### src/rtl/bit_serial_operand_tx.sv
// Bit-serial operand transmitter: buffers parallel operand pairs, extends them to
// FRAME_W bits and shifts both out LSB-first with a frame-end clean strobe.
module bit_serial_operand_tx #(
  parameter int IN_W    = 8,
  parameter int FRAME_W = 32,
  parameter int DEPTH   = 2,
  parameter int CNT_W   = 16
) (
  input  logic             clk,
  input  logic             reset,
  input  logic             in_valid,
  output logic             in_ready,
  input  logic [IN_W-1:0]  in_a,
  input  logic [IN_W-1:0]  in_b,
  input  logic             in_signed,
  output logic             a,
  output logic             b,
  output logic             clean,
  output logic             busy,
  output logic [CNT_W-1:0] frame_cnt
);

  localparam int BW = $clog2(FRAME_W);
  localparam int PW = (DEPTH > 1) ? $clog2(DEPTH) : 1;
  localparam int CW = PW + 1;
  localparam logic [BW-1:0] LAST = BW'(FRAME_W - 1);

  typedef enum logic [1:0] {S_INIT, S_IDLE, S_SHIFT} state_e;

  typedef struct packed {
    logic            sgn;
    logic [IN_W-1:0] a;
    logic [IN_W-1:0] b;
  } pair_t;

  function automatic logic [FRAME_W-1:0] ext(input logic [IN_W-1:0] x, input logic s);
    return {{(FRAME_W-IN_W){s & x[IN_W-1]}}, x};
  endfunction

  // operand-pair FIFO
  pair_t           mem_q [DEPTH];
  logic [PW-1:0]   wptr_q, rptr_q;
  logic [CW-1:0]   cnt_q, cnt_d;
  logic            en_q;
  logic            push, pop;

  state_e          state_q;
  logic [BW-1:0]   bit_q, bit_inc;
  logic [FRAME_W-1:0] sa_q, sb_q, head_a, head_b;
  logic            a_q, b_q, clean_q, busy_q;
  logic [CNT_W-1:0] fcnt_q;
  pair_t           head;
  logic            last;

  // Ready only looks at the registered count; a same-cycle pop never frees a slot early.
  assign in_ready = en_q && (cnt_q < CW'(DEPTH));
  assign push     = in_valid && in_ready;
  assign last     = (bit_q == LAST);
  assign pop      = (cnt_q != '0) && ((state_q == S_IDLE) || ((state_q == S_SHIFT) && last));
  assign head     = mem_q[rptr_q];
  assign head_a   = ext(head.a, head.sgn);
  assign head_b   = ext(head.b, head.sgn);
  assign bit_inc  = bit_q + BW'(1);

  always_comb begin
    cnt_d = cnt_q;
    case ({push, pop})
      2'b10:   cnt_d = cnt_q + CW'(1);
      2'b01:   cnt_d = cnt_q - CW'(1);
      default: cnt_d = cnt_q;
    endcase
  end

  always_ff @(posedge clk) begin
    if (push) mem_q[wptr_q] <= '{sgn: in_signed, a: in_a, b: in_b};
  end

  always_ff @(posedge clk or negedge reset) begin
    if (!reset) begin
      wptr_q <= '0;
      rptr_q <= '0;
      cnt_q  <= '0;
    end else begin
      if (push) wptr_q <= wptr_q + PW'(1);
      if (pop)  rptr_q <= rptr_q + PW'(1);
      cnt_q <= cnt_d;
    end
  end

  // Outputs are registered from the state being entered so bit 0 lands the cycle after a pop.
  always_ff @(posedge clk or negedge reset) begin
    if (!reset) begin
      state_q <= S_INIT;
      en_q    <= 1'b0;
      bit_q   <= '0;
      sa_q    <= '0;
      sb_q    <= '0;
      a_q     <= 1'b0;
      b_q     <= 1'b0;
      clean_q <= 1'b0;
      busy_q  <= 1'b0;
      fcnt_q  <= '0;
    end else begin
      case (state_q)
        S_INIT: begin
          state_q <= S_IDLE;
          en_q    <= 1'b1;
          clean_q <= 1'b1;
          a_q     <= 1'b0;
          b_q     <= 1'b0;
          busy_q  <= 1'b0;
        end
        S_IDLE: begin
          clean_q <= 1'b0;
          if (pop) begin
            state_q <= S_SHIFT;
            bit_q   <= '0;
            sa_q    <= head_a;
            sb_q    <= head_b;
            a_q     <= head_a[0];
            b_q     <= head_b[0];
            busy_q  <= 1'b1;
          end else begin
            a_q    <= 1'b0;
            b_q    <= 1'b0;
            busy_q <= (cnt_d != '0);
          end
        end
        S_SHIFT: begin
          if (last) begin
            fcnt_q  <= fcnt_q + CNT_W'(1);
            clean_q <= 1'b0;
            if (pop) begin
              bit_q  <= '0;
              sa_q   <= head_a;
              sb_q   <= head_b;
              a_q    <= head_a[0];
              b_q    <= head_b[0];
              busy_q <= 1'b1;
            end else begin
              state_q <= S_IDLE;
              a_q     <= 1'b0;
              b_q     <= 1'b0;
              busy_q  <= (cnt_d != '0);
            end
          end else begin
            bit_q   <= bit_inc;
            a_q     <= sa_q[bit_inc];
            b_q     <= sb_q[bit_inc];
            clean_q <= (bit_inc == LAST);
            busy_q  <= 1'b1;
          end
        end
        default: state_q <= S_INIT;
      endcase
    end
  end

  assign a         = a_q;
  assign b         = b_q;
  assign clean     = clean_q;
  assign busy      = busy_q;
  assign frame_cnt = fcnt_q;

endmodule

### config.mk
export PLATFORM = asap7
export DESIGN_NAME = bit_serial_operand_tx
export DESIGN_NICKNAME = d
export VERILOG_FILES = /design/src/rtl/bit_serial_operand_tx.sv
export SDC_FILE = /design/constraint.sdc
export NUM_CORES = 1
export LEC_CHECK = 0
export ABC_AREA = 1
export ABC_CLOCK_PERIOD_IN_PS = 280
export BUFFER_PORTS_ARGS = -buffer_cell BUFx2_ASAP7_75t_R
export CAP_MARGIN = 20
export CORE_ASPECT_RATIO = 0.8
export CORE_UTILIZATION = 54
export CORNER = TC
export DETAILED_ROUTE_END_ITERATION = 8
export PLACE_DENSITY = 0.78
export SETUP_SLACK_MARGIN = 15.0
export SYNTH_ARGS = -nofsm -noshare
export SYNTH_HDL_FRONTEND = slang
export SYNTH_SLANG_ARGS = --single-unit
### constraint.sdc
# times in ps, capacitances in fF
create_clock -name clk -period 280 [get_ports clk]
set_clock_uncertainty 20 [all_clocks]
set_input_delay 42 -clock clk [delete_from_list [all_inputs] [get_ports clk]]
set_output_delay 42 -clock clk [all_outputs]
set_load 5 [all_outputs]
==> metrics.cfg, run 1 <==
[clocking]
ctsLongestPathBuffers = 2
path_clk_slew_ps = 24
clk_latency_ps = 64
cts_root_buf = BUFx4
cts_tree = done
h-tree-depth = 3
clock_sinks = 83
cts_buffers = 9

[synthesis]
synthesis.area_um2 = 61.4
synth_top_cell_by_area = DFFASRHQNx1
synthDominantCellAreaShare = 0.303
yosys_warnings = 1
synth.area.top_cells = DFFASRHQNx1 (30%), DFFHQNx1 (16%), NAND2x1 (9.3%), OA21x2 (5.5%), NOR2x1 (5.0%)
synth_seq_cells = 83
syn_inst = 433
synth_cell_types = 35
avgSynthCellArea_um2 = 0.142
synth_ff_type = DFFASRHQNx1
async_flop_share = 0.590
synth_seq_area_share = 0.464

[setup_path]
path_max_fanout = 7
endpoint_kind = flip-flop
required_ps = 307
reg2reg_setup_slack_ps = 10
crit_chain = NOR2x2 > NAND3x2 > OAI21x1 > AND2x4 > BUFx12f > NOR2x1 > AO21x1
slowest_stage = DFFASRHQNx1
arrival_ps = 297
critical_path_class = flip-flop to flip-flop
cp_top_family = simple AND/OR/NAND/NOR gates
crit_buf_inv = 1
critical_path.max_stage_delay_ps = 74
critPathLaunchType = flip-flop

[sta]
slew_headroom = 0.743
tns_ps = 0
hold_viol = 1
worstMarginPinSlew_ps = 82.1
hold_slack_ps = -0.00999
max_freq_mhz = 3700
rsz0062_at_grt = yes
maxSlewViolCount = 0
finalCritPeriodShare = 0.965
setup_viol = 0
period_minus_slack_ps = 270

[floorplanning]
io_pins = 41
die_area_um2 = 161
initial_core_util = 0.547
die_y_um = 11.5
fp-row-count = 35
core_um2 = 112
die_w_um = 13.9

[place]
detailed_place_hpwl_um = 742
io_buffer_count = 40
gp_congestion = 0.537
placed_area_um2 = 69.0

[route]
drc = 0
wire_per_inst_um = 1.59
drt-total-wl_um = 1070
drt-vias-per-instance = 6.31
dr.pass1.iters = 3
drt_iter0_markers = 79
postRouteAntennaNets = 0
vias = 4238

[status]
violations = hold timing
status = finished with violations

[cells_and_area]
antenna_cells = 0
drive_above_1_share = 0.377
fin_nets = 617
fillers = 546
syn_to_final_growth_pct = 25.8
fin_area_um2 = 77.2

[global_routing]
first_global_vias = 3935
grtUsagem2 = 0.203
grtUsagem4 = 0.0287
grt_use_m3 = 0.161
grt_max_degree = 36
grt_overflow = 0
grt.busiest_layer = M2
grt_pass1_wl_um = 1800
track_usage = 0.0843

[pwr]
vdd_drop_max_mv = 5.83
finalPower_w = 0.00179
leakage_nw = 62.1
powerDensity_nw_per_um2 = 23200

[job]
maxCapViolations = 0

[worst_hold_path]
holdCritPathClass = primary input to async pin

## synth_stat cells (10+ instances only)
master and instances:
NAND2x1 65, INVx1 52, DFFASRHQNx1 49, NOR2x1 35, AO21x1 34, DFFHQNx1 34, OA21x2 33, AND3x1 20
OAI21x1 20, AOI21x1 15, XOR2x2 12, BUFx2 10
## worst paths after layout
path                                      startpoint                        end  cells after the start
min in group clk                             in_a[6]     mem_q[1][14]$_DFFE_PP_                      4
worst min register to register   sb_q[7]$_DFFE_PN0P_        sb_q[7]$_DFFE_PN0P_                      1
worst max-delay path            bit_q[0]$_DFFE_PN0P_        sa_q[4]$_DFFE_PN0P_                      7
worst max register to register  bit_q[0]$_DFFE_PN0P_        sa_q[4]$_DFFE_PN0P_                      7
worst min-delay path                           reset  frame_cnt[15]$_DFFE_PN0P_                      4
max in group asynchronous                      reset        sb_q[7]$_DFFE_PN0P_                      4
## cells by family after synthesis
group	count (synthesis)	share of synthesized area
compound gates	113	0.193
xor+xnor	14	0.0366
other cells	1	0.000713
buf+inv	73	0.0758
flops	83	0.464
simple gates	148	0.228
fa+ha+maj	1	0.00214
## power by group
part	switching [W]	internal [W]
combinational	0.000450	0.000435
sequential	0.000101	0.000541
clock	0.000119	0.000144
total	0.000670	0.00112
## worst min-delay path, stage by stage
cell	delay, ps
BUFx2	13
BUFx2	16
BUFx2	19
BUFx6f	28
## metrics by stage
stage | util | hold WS [ps] | setup WS (ps) | instances
CTS | 0.672 | 0.841 | 8.47 | 662
floorplan | - | 0.837 | -3.95 | 481
finish | 0.687 | -0.00999 | 9.80 | 672
detailed placement | 0.615 | 37.2 | 8.03 | 596
global placement | 0.615 | 37.3 | 10.8 | 596
global route | 0.687 | -1.49 | -0.186 | 672
## state kept, by name, indices dropped and copies added (netlist names)
| signal | cells |
|---|---|
| mem_q | 34 |
| frame_cnt | 16 |
| sb_q | 9 |
| sa_q | 8 |
| bit_q | 5 |
| cnt_q | 2 |
| state_q | 2 |
| a | 1 |
| b | 1 |
| busy | 1 |
| clean | 1 |
| en_q | 1 |
| rptr_q | 1 |
| wptr_q | 1 |
## repair_timing
item / CTS / global route
cloned: 1 / 1
setup buffers: 12 / 9
hold buffers: 37 / 0
resized for setup: 6 / 20
setup endpoints to repair: 38 / 32
endpoints found under the hold margin: 53 / 0
pin swaps: 4 / 4
## routing by layer
| layer | wire [um] | up-vias |
|---|---|---|
| M7 | 0 | - |
| M4 | 84 | 27 |
| M3 | 524 | 212 |
| M6 | 0 | 0 |
| M5 | 22 | 0 |
| M1 | - | 1665 |
| M2 | 435 | 2334 |
## layout make-up
| type | count | area [um^2] | area share |
|---|---|---|---|
| Clock inverter | 1 | 0.117 | 0.00151 |
| Tie cell | 49 | 2.14 | 0.0278 |
| Tap cell | 70 | 2.04 | 0.0265 |
| Clock buffer | 15 | 2.08 | 0.0270 |
| Inverter | 54 | 2.52 | 0.0327 |
| Timing Repair Buffer | 124 | 10.8 | 0.140 |
| Sequential cell | 83 | 28.5 | 0.369 |
| Multi-Input combinational cell | 276 | 29.0 | 0.376 |
## placed cells by master, fill, tap and decap left out, types with 4 or more instances in the layout
cell	n
BUFx2	79
NAND2x1	59
DFFASRHQNx1	49
TIEHIx1	49
INVx1	48
AO21x1	34
DFFHQNx1	34
OA21x2	33
BUFx3	33
NOR2x1	29
OAI21x1	20
AND3x1	20
AOI21x1	15
XOR2x2	12
NOR2x2	9
BUFx4	9
BUFx6f	9
NAND2x2	6
AND2x2	6
AO21x2	5
OAI22x1	5
INVx2	4
AND2x4	4
NOR3x1	4
No activity file was read; power rests on OpenSTA's default activity.
==> inputs of run 2 (changes only) <==
--- a/config.mk
+++ b/config.mk
@@ -6,14 +6,14 @@
 export NUM_CORES = 1
 export LEC_CHECK = 0
 export ABC_AREA = 1
-export ABC_CLOCK_PERIOD_IN_PS = 280
+export ABC_CLOCK_PERIOD_IN_PS = 255
 export BUFFER_PORTS_ARGS = -buffer_cell BUFx2_ASAP7_75t_R
 export CAP_MARGIN = 20
 export CORE_ASPECT_RATIO = 0.8
-export CORE_UTILIZATION = 54
+export CORE_UTILIZATION = 56
 export CORNER = TC
 export DETAILED_ROUTE_END_ITERATION = 8
-export PLACE_DENSITY = 0.78
+export PLACE_DENSITY = 0.77
 export SETUP_SLACK_MARGIN = 15.0
 export SYNTH_ARGS = -nofsm -noshare
 export SYNTH_HDL_FRONTEND = slang
==> constraint.sdc (replaced) <==
# times in ps, capacitances in fF
create_clock -name clk -period 255 [get_ports clk]
set_clock_uncertainty 20 [all_clocks]
set_input_delay 38.25 -clock clk [delete_from_list [all_inputs] [get_ports clk]]
set_output_delay 38.25 -clock clk [all_outputs]
set_load 5 [all_outputs]
==> metrics.cfg, run 2 (synthesis results as in run 1) <==
[status]
status = finished with violations
violations = setup timing

[route]
top_layer = M5
drt-vias-per-instance = 6.08  ; -3.5%
drt-total-wl_um = 1140  ; +7.3%
dr.pass1.iters = 4  ; +1
m4_length_um = 107  ; +27%
drt_iter0_markers = 79  ; unchanged
vias = 4404  ; +3.9%
m2_length_um = 417  ; -4.1%
wl_m3_um = 591  ; +13%
drc = 0  ; unchanged
postRouteAntennaNets = 0  ; unchanged
wire_per_inst_um = 1.58  ; -0.39%

[global_routing]
track_usage = 0.0928  ; +0.00847
grt_overflow = 0  ; unchanged
first_global_vias = 4095  ; +4.1%
grt_pass1_wl_um = 1860  ; +3.4%
grt_max_degree = 35  ; -2.8%

[place]
gp_congestion = 0.541  ; +0.76%
dpl_worst_slack_ps = -6.43  ; -14.5 ps
io_buffer_count = 40  ; unchanged
detailed_place_hpwl_um = 759  ; +2.3%
placed_area_um2 = 71.0  ; +2.9%

[setup_path]
crit_chain = NOR2x2 > NAND3x2 > OAI21x1 > AND2x4 > BUFx12f > XNOR2x2
arrival_ps = 292  ; -5 ps
reg2reg_setup_slack_ps = -8  ; -18 ps
required_ps = 283  ; -23 ps
path_max_fanout = 18  ; +11
slowest_stage = DFFASRHQNx1
cp_top_family = simple AND/OR/NAND/NOR gates
critPathLaunchType = flip-flop
critical_path_class = flip-flop to flip-flop
crit_buf_inv = 1  ; unchanged
critical_path.max_stage_delay_ps = 74  ; about the same
endpoint_kind = flip-flop

[clocking]
cts_root_buf = BUFx4
path_clk_slew_ps = 27  ; +3 ps
ctsLongestPathBuffers = 2  ; unchanged
clock_sinks = 83  ; unchanged
cts_tree = done
clk_latency_ps = 65  ; about the same
h-tree-depth = 3  ; unchanged
cts_buffers = 9  ; unchanged

[floorplanning]
fp-row-count = 34  ; -2.9%
core_um2 = 107  ; -4.6%
die_y_um = 11.4  ; -1.5%
io_pins = 41  ; unchanged
die_w_um = 13.7  ; -1.5%
initial_core_util = 0.573  ; +0.0265
die_area_um2 = 156  ; -3.0%

[cells_and_area]
drive_above_1_share = 0.477  ; +0.100
antenna_cells = 0  ; unchanged
syn_to_final_growth_pct = 37.3
largest_reg_flops = 34  ; unchanged
fin_nets = 671  ; +8.8%
post-route-util = 0.787  ; +0.0995
fin_area_um2 = 84.3  ; +9.2%
layout_commonest_cell = BUFx3
top_register = mem_q
final_cell_mix = BUFx3 (76), BUFx2 (69), DFFASRHQNx1 (49), TIEHIx1 (49), NAND2x1 (37)

[sta]
rsz0062_at_grt = yes
slew_headroom = 0.772  ; +0.0289
hold_viol = 0  ; -1
setup_viol = 28  ; +28
hold_slack_ps = 2.59  ; +2.60 ps
period_minus_slack_ps = 263  ; -7.00 ps
worstMarginPinSlew_ps = 72.9  ; -9.26 ps
finalCritPeriodShare = 1.03  ; +0.0672
max_freq_mhz = 3800  ; +2.7%
maxSlewViolCount = 0  ; unchanged
layout_setup_ws_ps = -8.20  ; -18.0 ps

[pwr]
vdd_drop_max_mv = 6.46  ; +11%
leakage_nw = 77.5  ; +25%
powerDensity_nw_per_um2 = 23600  ; +1.6%
finalPower_w = 0.00199  ; +11%

[worst_hold_path]
holdCritPathClass = primary input to flip-flop

[job]
maxCapViolations = 0  ; unchanged

run 2: changes by cell type in the layout (fill, tap and decap cells not counted), moves of 10 or more:
cell / delta
NAND2x2: +22
NAND2x1: -22
BUFx3: +43
BUFx2: -10
BUFx6f: +18
INVx2: +11
INVx1: -12
run 2: final cells by class:
type / instances / area [um^2]
clock buffer: 11 / 1.27
clock inverter: 5 / 0.437
fill: 482 / 22.8
inverter: 54 / 2.76
multi-input combinational: 276 / 30.3
sequential: 83 / 28.5
tap: 68 / 1.98
tie: 49 / 2.14
timing repair buffer: 178 / 16.9
run 2: worst paths after layout:
| check | end | startpoint | depth (start not counted) |
|---|---|---|---|
| max in group asynchronous | frame_cnt[10]$_DFFE_PN0P_ | reset | 5 |
| min in group asynchronous | frame_cnt[0]$_DFFE_PN0P_ | reset | 5 |
| worst min register to register | sb_q[7]$_DFFE_PN0P_ | sb_q[7]$_DFFE_PN0P_ | 1 |
| worst max register to register | rptr_q$_DFFE_PN0P_ | bit_q[1]$_DFFE_PN0P_ | 6 |
| worst max-delay path | rptr_q$_DFFE_PN0P_ | bit_q[1]$_DFFE_PN0P_ | 6 |
| worst min-delay path | mem_q[0][7]$_DFFE_PP_ | in_b[7] | 4 |
run 2: report_power, final:
part / total (W) / switching [W] / internal [W]
registers: 0.000710 / 0.000116 / 0.000594
clock network: 0.000237 / 0.000137 / 0.0000997
logic: 0.00104 / 0.000513 / 0.000525
total: 0.00199 / 0.000767 / 0.00122
run 2: stage by stage:
step / TNS, ps / std cells
after floorplan: -623 / 481
after global placement: -4.62 / 614
after detailed placement: -30.1 / 614
after CTS: -68.7 / 697
after global routing: -449 / 724
final: -126 / 724
run 2: tightest hold or removal path, delay by kind of cell:
family	cells	cell delay, ps
AOI/OAI and AO/OA	1	17
buffers and inverters	2	33
and+or+nand+nor	1	16
run 2: layer usage:
layer	GRT usage	up-vias
M7	0	-
M6	0	0
M5	0.0205	0
M4	0.0318	31
M3	0.198	230
M2	0.201	2370
M1	-	1773
run 2: timing repair:
item	4_1_cts	5_1_grt
endpoints found under the setup margin	85	96
hold buffers	38	8
pin swaps	19	17
gates resized for setup	66	39
endpoints found under the hold margin	49	8
cloned	2	2
setup buffers	28	17
==> inputs of run 3 (changes only) <==
--- a/config.mk
+++ b/config.mk
@@ -10,10 +10,11 @@
 export BUFFER_PORTS_ARGS = -buffer_cell BUFx2_ASAP7_75t_R
 export CAP_MARGIN = 20
 export CORE_ASPECT_RATIO = 0.8
-export CORE_UTILIZATION = 56
+export CORE_UTILIZATION = 27
 export CORNER = TC
 export DETAILED_ROUTE_END_ITERATION = 8
-export PLACE_DENSITY = 0.77
+export PLACE_DENSITY = 0.45
+export REMOVE_ABC_BUFFERS = 1
 export SETUP_SLACK_MARGIN = 15.0
 export SYNTH_ARGS = -nofsm -noshare
 export SYNTH_HDL_FRONTEND = slang
==> metrics.cfg, run 3 (synthesis results as in run 1) <==
[cells_and_area]
fin_area_um2 = 87.9  ; +4.4%
top_register = mem_q
fin_nets = 696  ; +3.7%
final_cell_mix = BUFx3 (96), BUFx2 (68), DFFASRHQNx1 (49), TIEHIx1 (49), NAND2x1 (39)
syn_to_final_growth_pct = 43.3
fin_cells = 779  ; +7.6%
layout_commonest_cell = BUFx3
drive_above_1_share = 0.498  ; +0.0207
largest_reg_flops = 34  ; unchanged
antenna_cells = 0  ; unchanged

[clocking]
cts_root_buf = BUFx4
cts_buffers = 9  ; unchanged
clk_latency_ps = 66  ; about the same
path_clk_slew_ps = 25  ; -2 ps
h-tree-depth = 3  ; unchanged
clock_sinks = 83  ; unchanged
cts_tree = done
ctsLongestPathBuffers = 2  ; unchanged

[route]
postRouteAntennaNets = 0  ; unchanged
drt-vias-per-instance = 5.67  ; -6.7%
vias = 4419  ; +0.34%
drc = 0  ; unchanged
drt-total-wl_um = 1290  ; +13%
wl_m3_um = 614  ; +3.9%
m4_length_um = 59  ; -45%
m2_length_um = 595  ; +43%
drt_iter0_markers = 43  ; -46%
dr.pass1.iters = 4  ; unchanged
wire_per_inst_um = 1.66  ; +5.0%

[setup_path]
required_ps = 283  ; about the same
arrival_ps = 290  ; -2 ps
critical_path_class = flip-flop to flip-flop
critPathLaunchType = flip-flop
path_max_fanout = 8  ; -10
endpoint_kind = flip-flop

[global_routing]
grt_max_degree = 44  ; +26%
first_global_vias = 4185  ; +2.2%
grt_overflow = 0  ; unchanged
grt_pass1_wl_um = 2050  ; +10%
track_usage = 0.0543  ; -0.0385

[sta]
maxSlewViolCount = 0  ; unchanged
finalCritPeriodShare = 1.03  ; -0.00392
slew_headroom = 0.640  ; -0.132
hold_viol = 0  ; unchanged
layout_setup_ws_ps = -7.20  ; +1.00 ps
setup_viol = 26  ; -7.1%
tns_ps = -112  ; +14.0 ps
worstMarginPinSlew_ps = 115  ; +42.3 ps
max_freq_mhz = 3810  ; +0.38%
period_minus_slack_ps = 262  ; -1.00 ps
rsz0062_at_grt = yes

[floorplanning]
core_um2 = 222  ; +110%
initial_core_util = 0.276  ; -0.297
fp-row-count = 49  ; +44%
die_w_um = 18.9  ; +38%
io_pins = 41  ; unchanged
die_area_um2 = 292  ; +88%
die_y_um = 15.5  ; +36%

[status]
violations = setup timing
status = finished with violations

[worst_hold_path]
holdCritPathClass = primary input to flip-flop

[pwr]
vdd_drop_max_mv = 5.30  ; -18%
leakage_nw = 82.6  ; +6.7%
powerDensity_nw_per_um2 = 23300  ; -1.1%

[place]
detailed_place_hpwl_um = 878  ; +16%
io_buffer_count = 40  ; unchanged
placed_area_um2 = 72.2  ; +1.7%
gp_congestion = 0.544  ; +0.55%
dp_cells = 654  ; +6.5%

[job]
maxCapViolations = 0  ; unchanged

## run 3: layer usage
metal | part of all wire | track usage | vias up
M3 | 0.47 | 0.102 | 122
M5 | 0.019 | 0.0135 | 0
M1 | - | - | 1822
M7 | 0 | 0 | -
M4 | 0.046 | 0.0169 | 24
M6 | 0 | 0 | 0
M2 | 0.46 | 0.133 | 2451
## run 3: where the power goes
| part | internal (W) | switching (W) |
|---|---|---|
| clock | 0.000103 | 0.000134 |
| combinational | 0.000570 | 0.000534 |
| sequential | 0.000594 | 0.000115 |
## run 3: area by class of cell
cell class | instances | area (um^2)
Tap cell | 98 | 2.86
Multi-Input combinational cell | 276 | 30.7
Clock buffer | 13 | 1.41
Tie cell | 49 | 2.14
Clock inverter | 3 | 0.248
Sequential cell | 83 | 28.5
Timing Repair Buffer | 203 | 19.3
Inverter | 54 | 2.76
Fill cell | 1120 | 134
## run 3: worst paths after layout
| path | start | to | slack [ps] | cells past startpoint |
|---|---|---|---|---|
| worst max-delay path | state_q[1]$_DFFE_PN0P_ | rptr_q$_DFFE_PN0P_ | -7 | 7 |
| worst max register to register | state_q[1]$_DFFE_PN0P_ | rptr_q$_DFFE_PN0P_ | -7 | 7 |
| worst min-delay path | in_a[7] | mem_q[0][15]$_DFFE_PP_ | 3 | 4 |
| worst min register to register | sb_q[7]$_DFFE_PN0P_ | sb_q[7]$_DFFE_PN0P_ | 38 | 1 |
| max in group asynchronous | reset | frame_cnt[12]$_DFFE_PN0P_ | 144 | 6 |
| min in group asynchronous | reset | frame_cnt[5]$_DFFE_PN0P_ | 9 | 5 |
## run 3: critical path, stage by stage (launching register included)
cell and delay [ps]:
DFFASRHQNx1 64, INVx1 19, BUFx3 21, OR2x2 20
OAI21x1 14, AND2x6 34, BUFx12f 23, XNOR2x2 28
## run 3: what timing repair did
| action | 4_1_cts | 5_1_grt |
|---|---|---|
| endpoints found under the hold margin | 83 | 5 |
| setup buffers | 31 | 25 |
| gates resized for setup | 81 | 60 |
| hold buffers | 41 | 5 |
| gates cloned | 3 | 5 |
| setup endpoints to repair | 89 | 98 |
| pin swaps | 8 | 21 |
## run 3: through the flow
| stage | power (W) | hold WS, ps | utilization | setup WS [ps] |
|---|---|---|---|---|
| 2_1_floorplan | 0.00142 | -2.91 | - | -106 |
| 3_3_place_gp | 0.00165 | 39.3 | 0.325 | -7.24 |
| 3_5_place_dp | 0.00165 | 38.9 | 0.325 | -8.53 |
| 4_1_cts | 0.00196 | 0.299 | 0.370 | -8.73 |
| 5_1_grt | 0.00214 | 0.0573 | 0.396 | -15.8 |
| 6_report | 0.00205 | 3.35 | 0.396 | -7.20 |
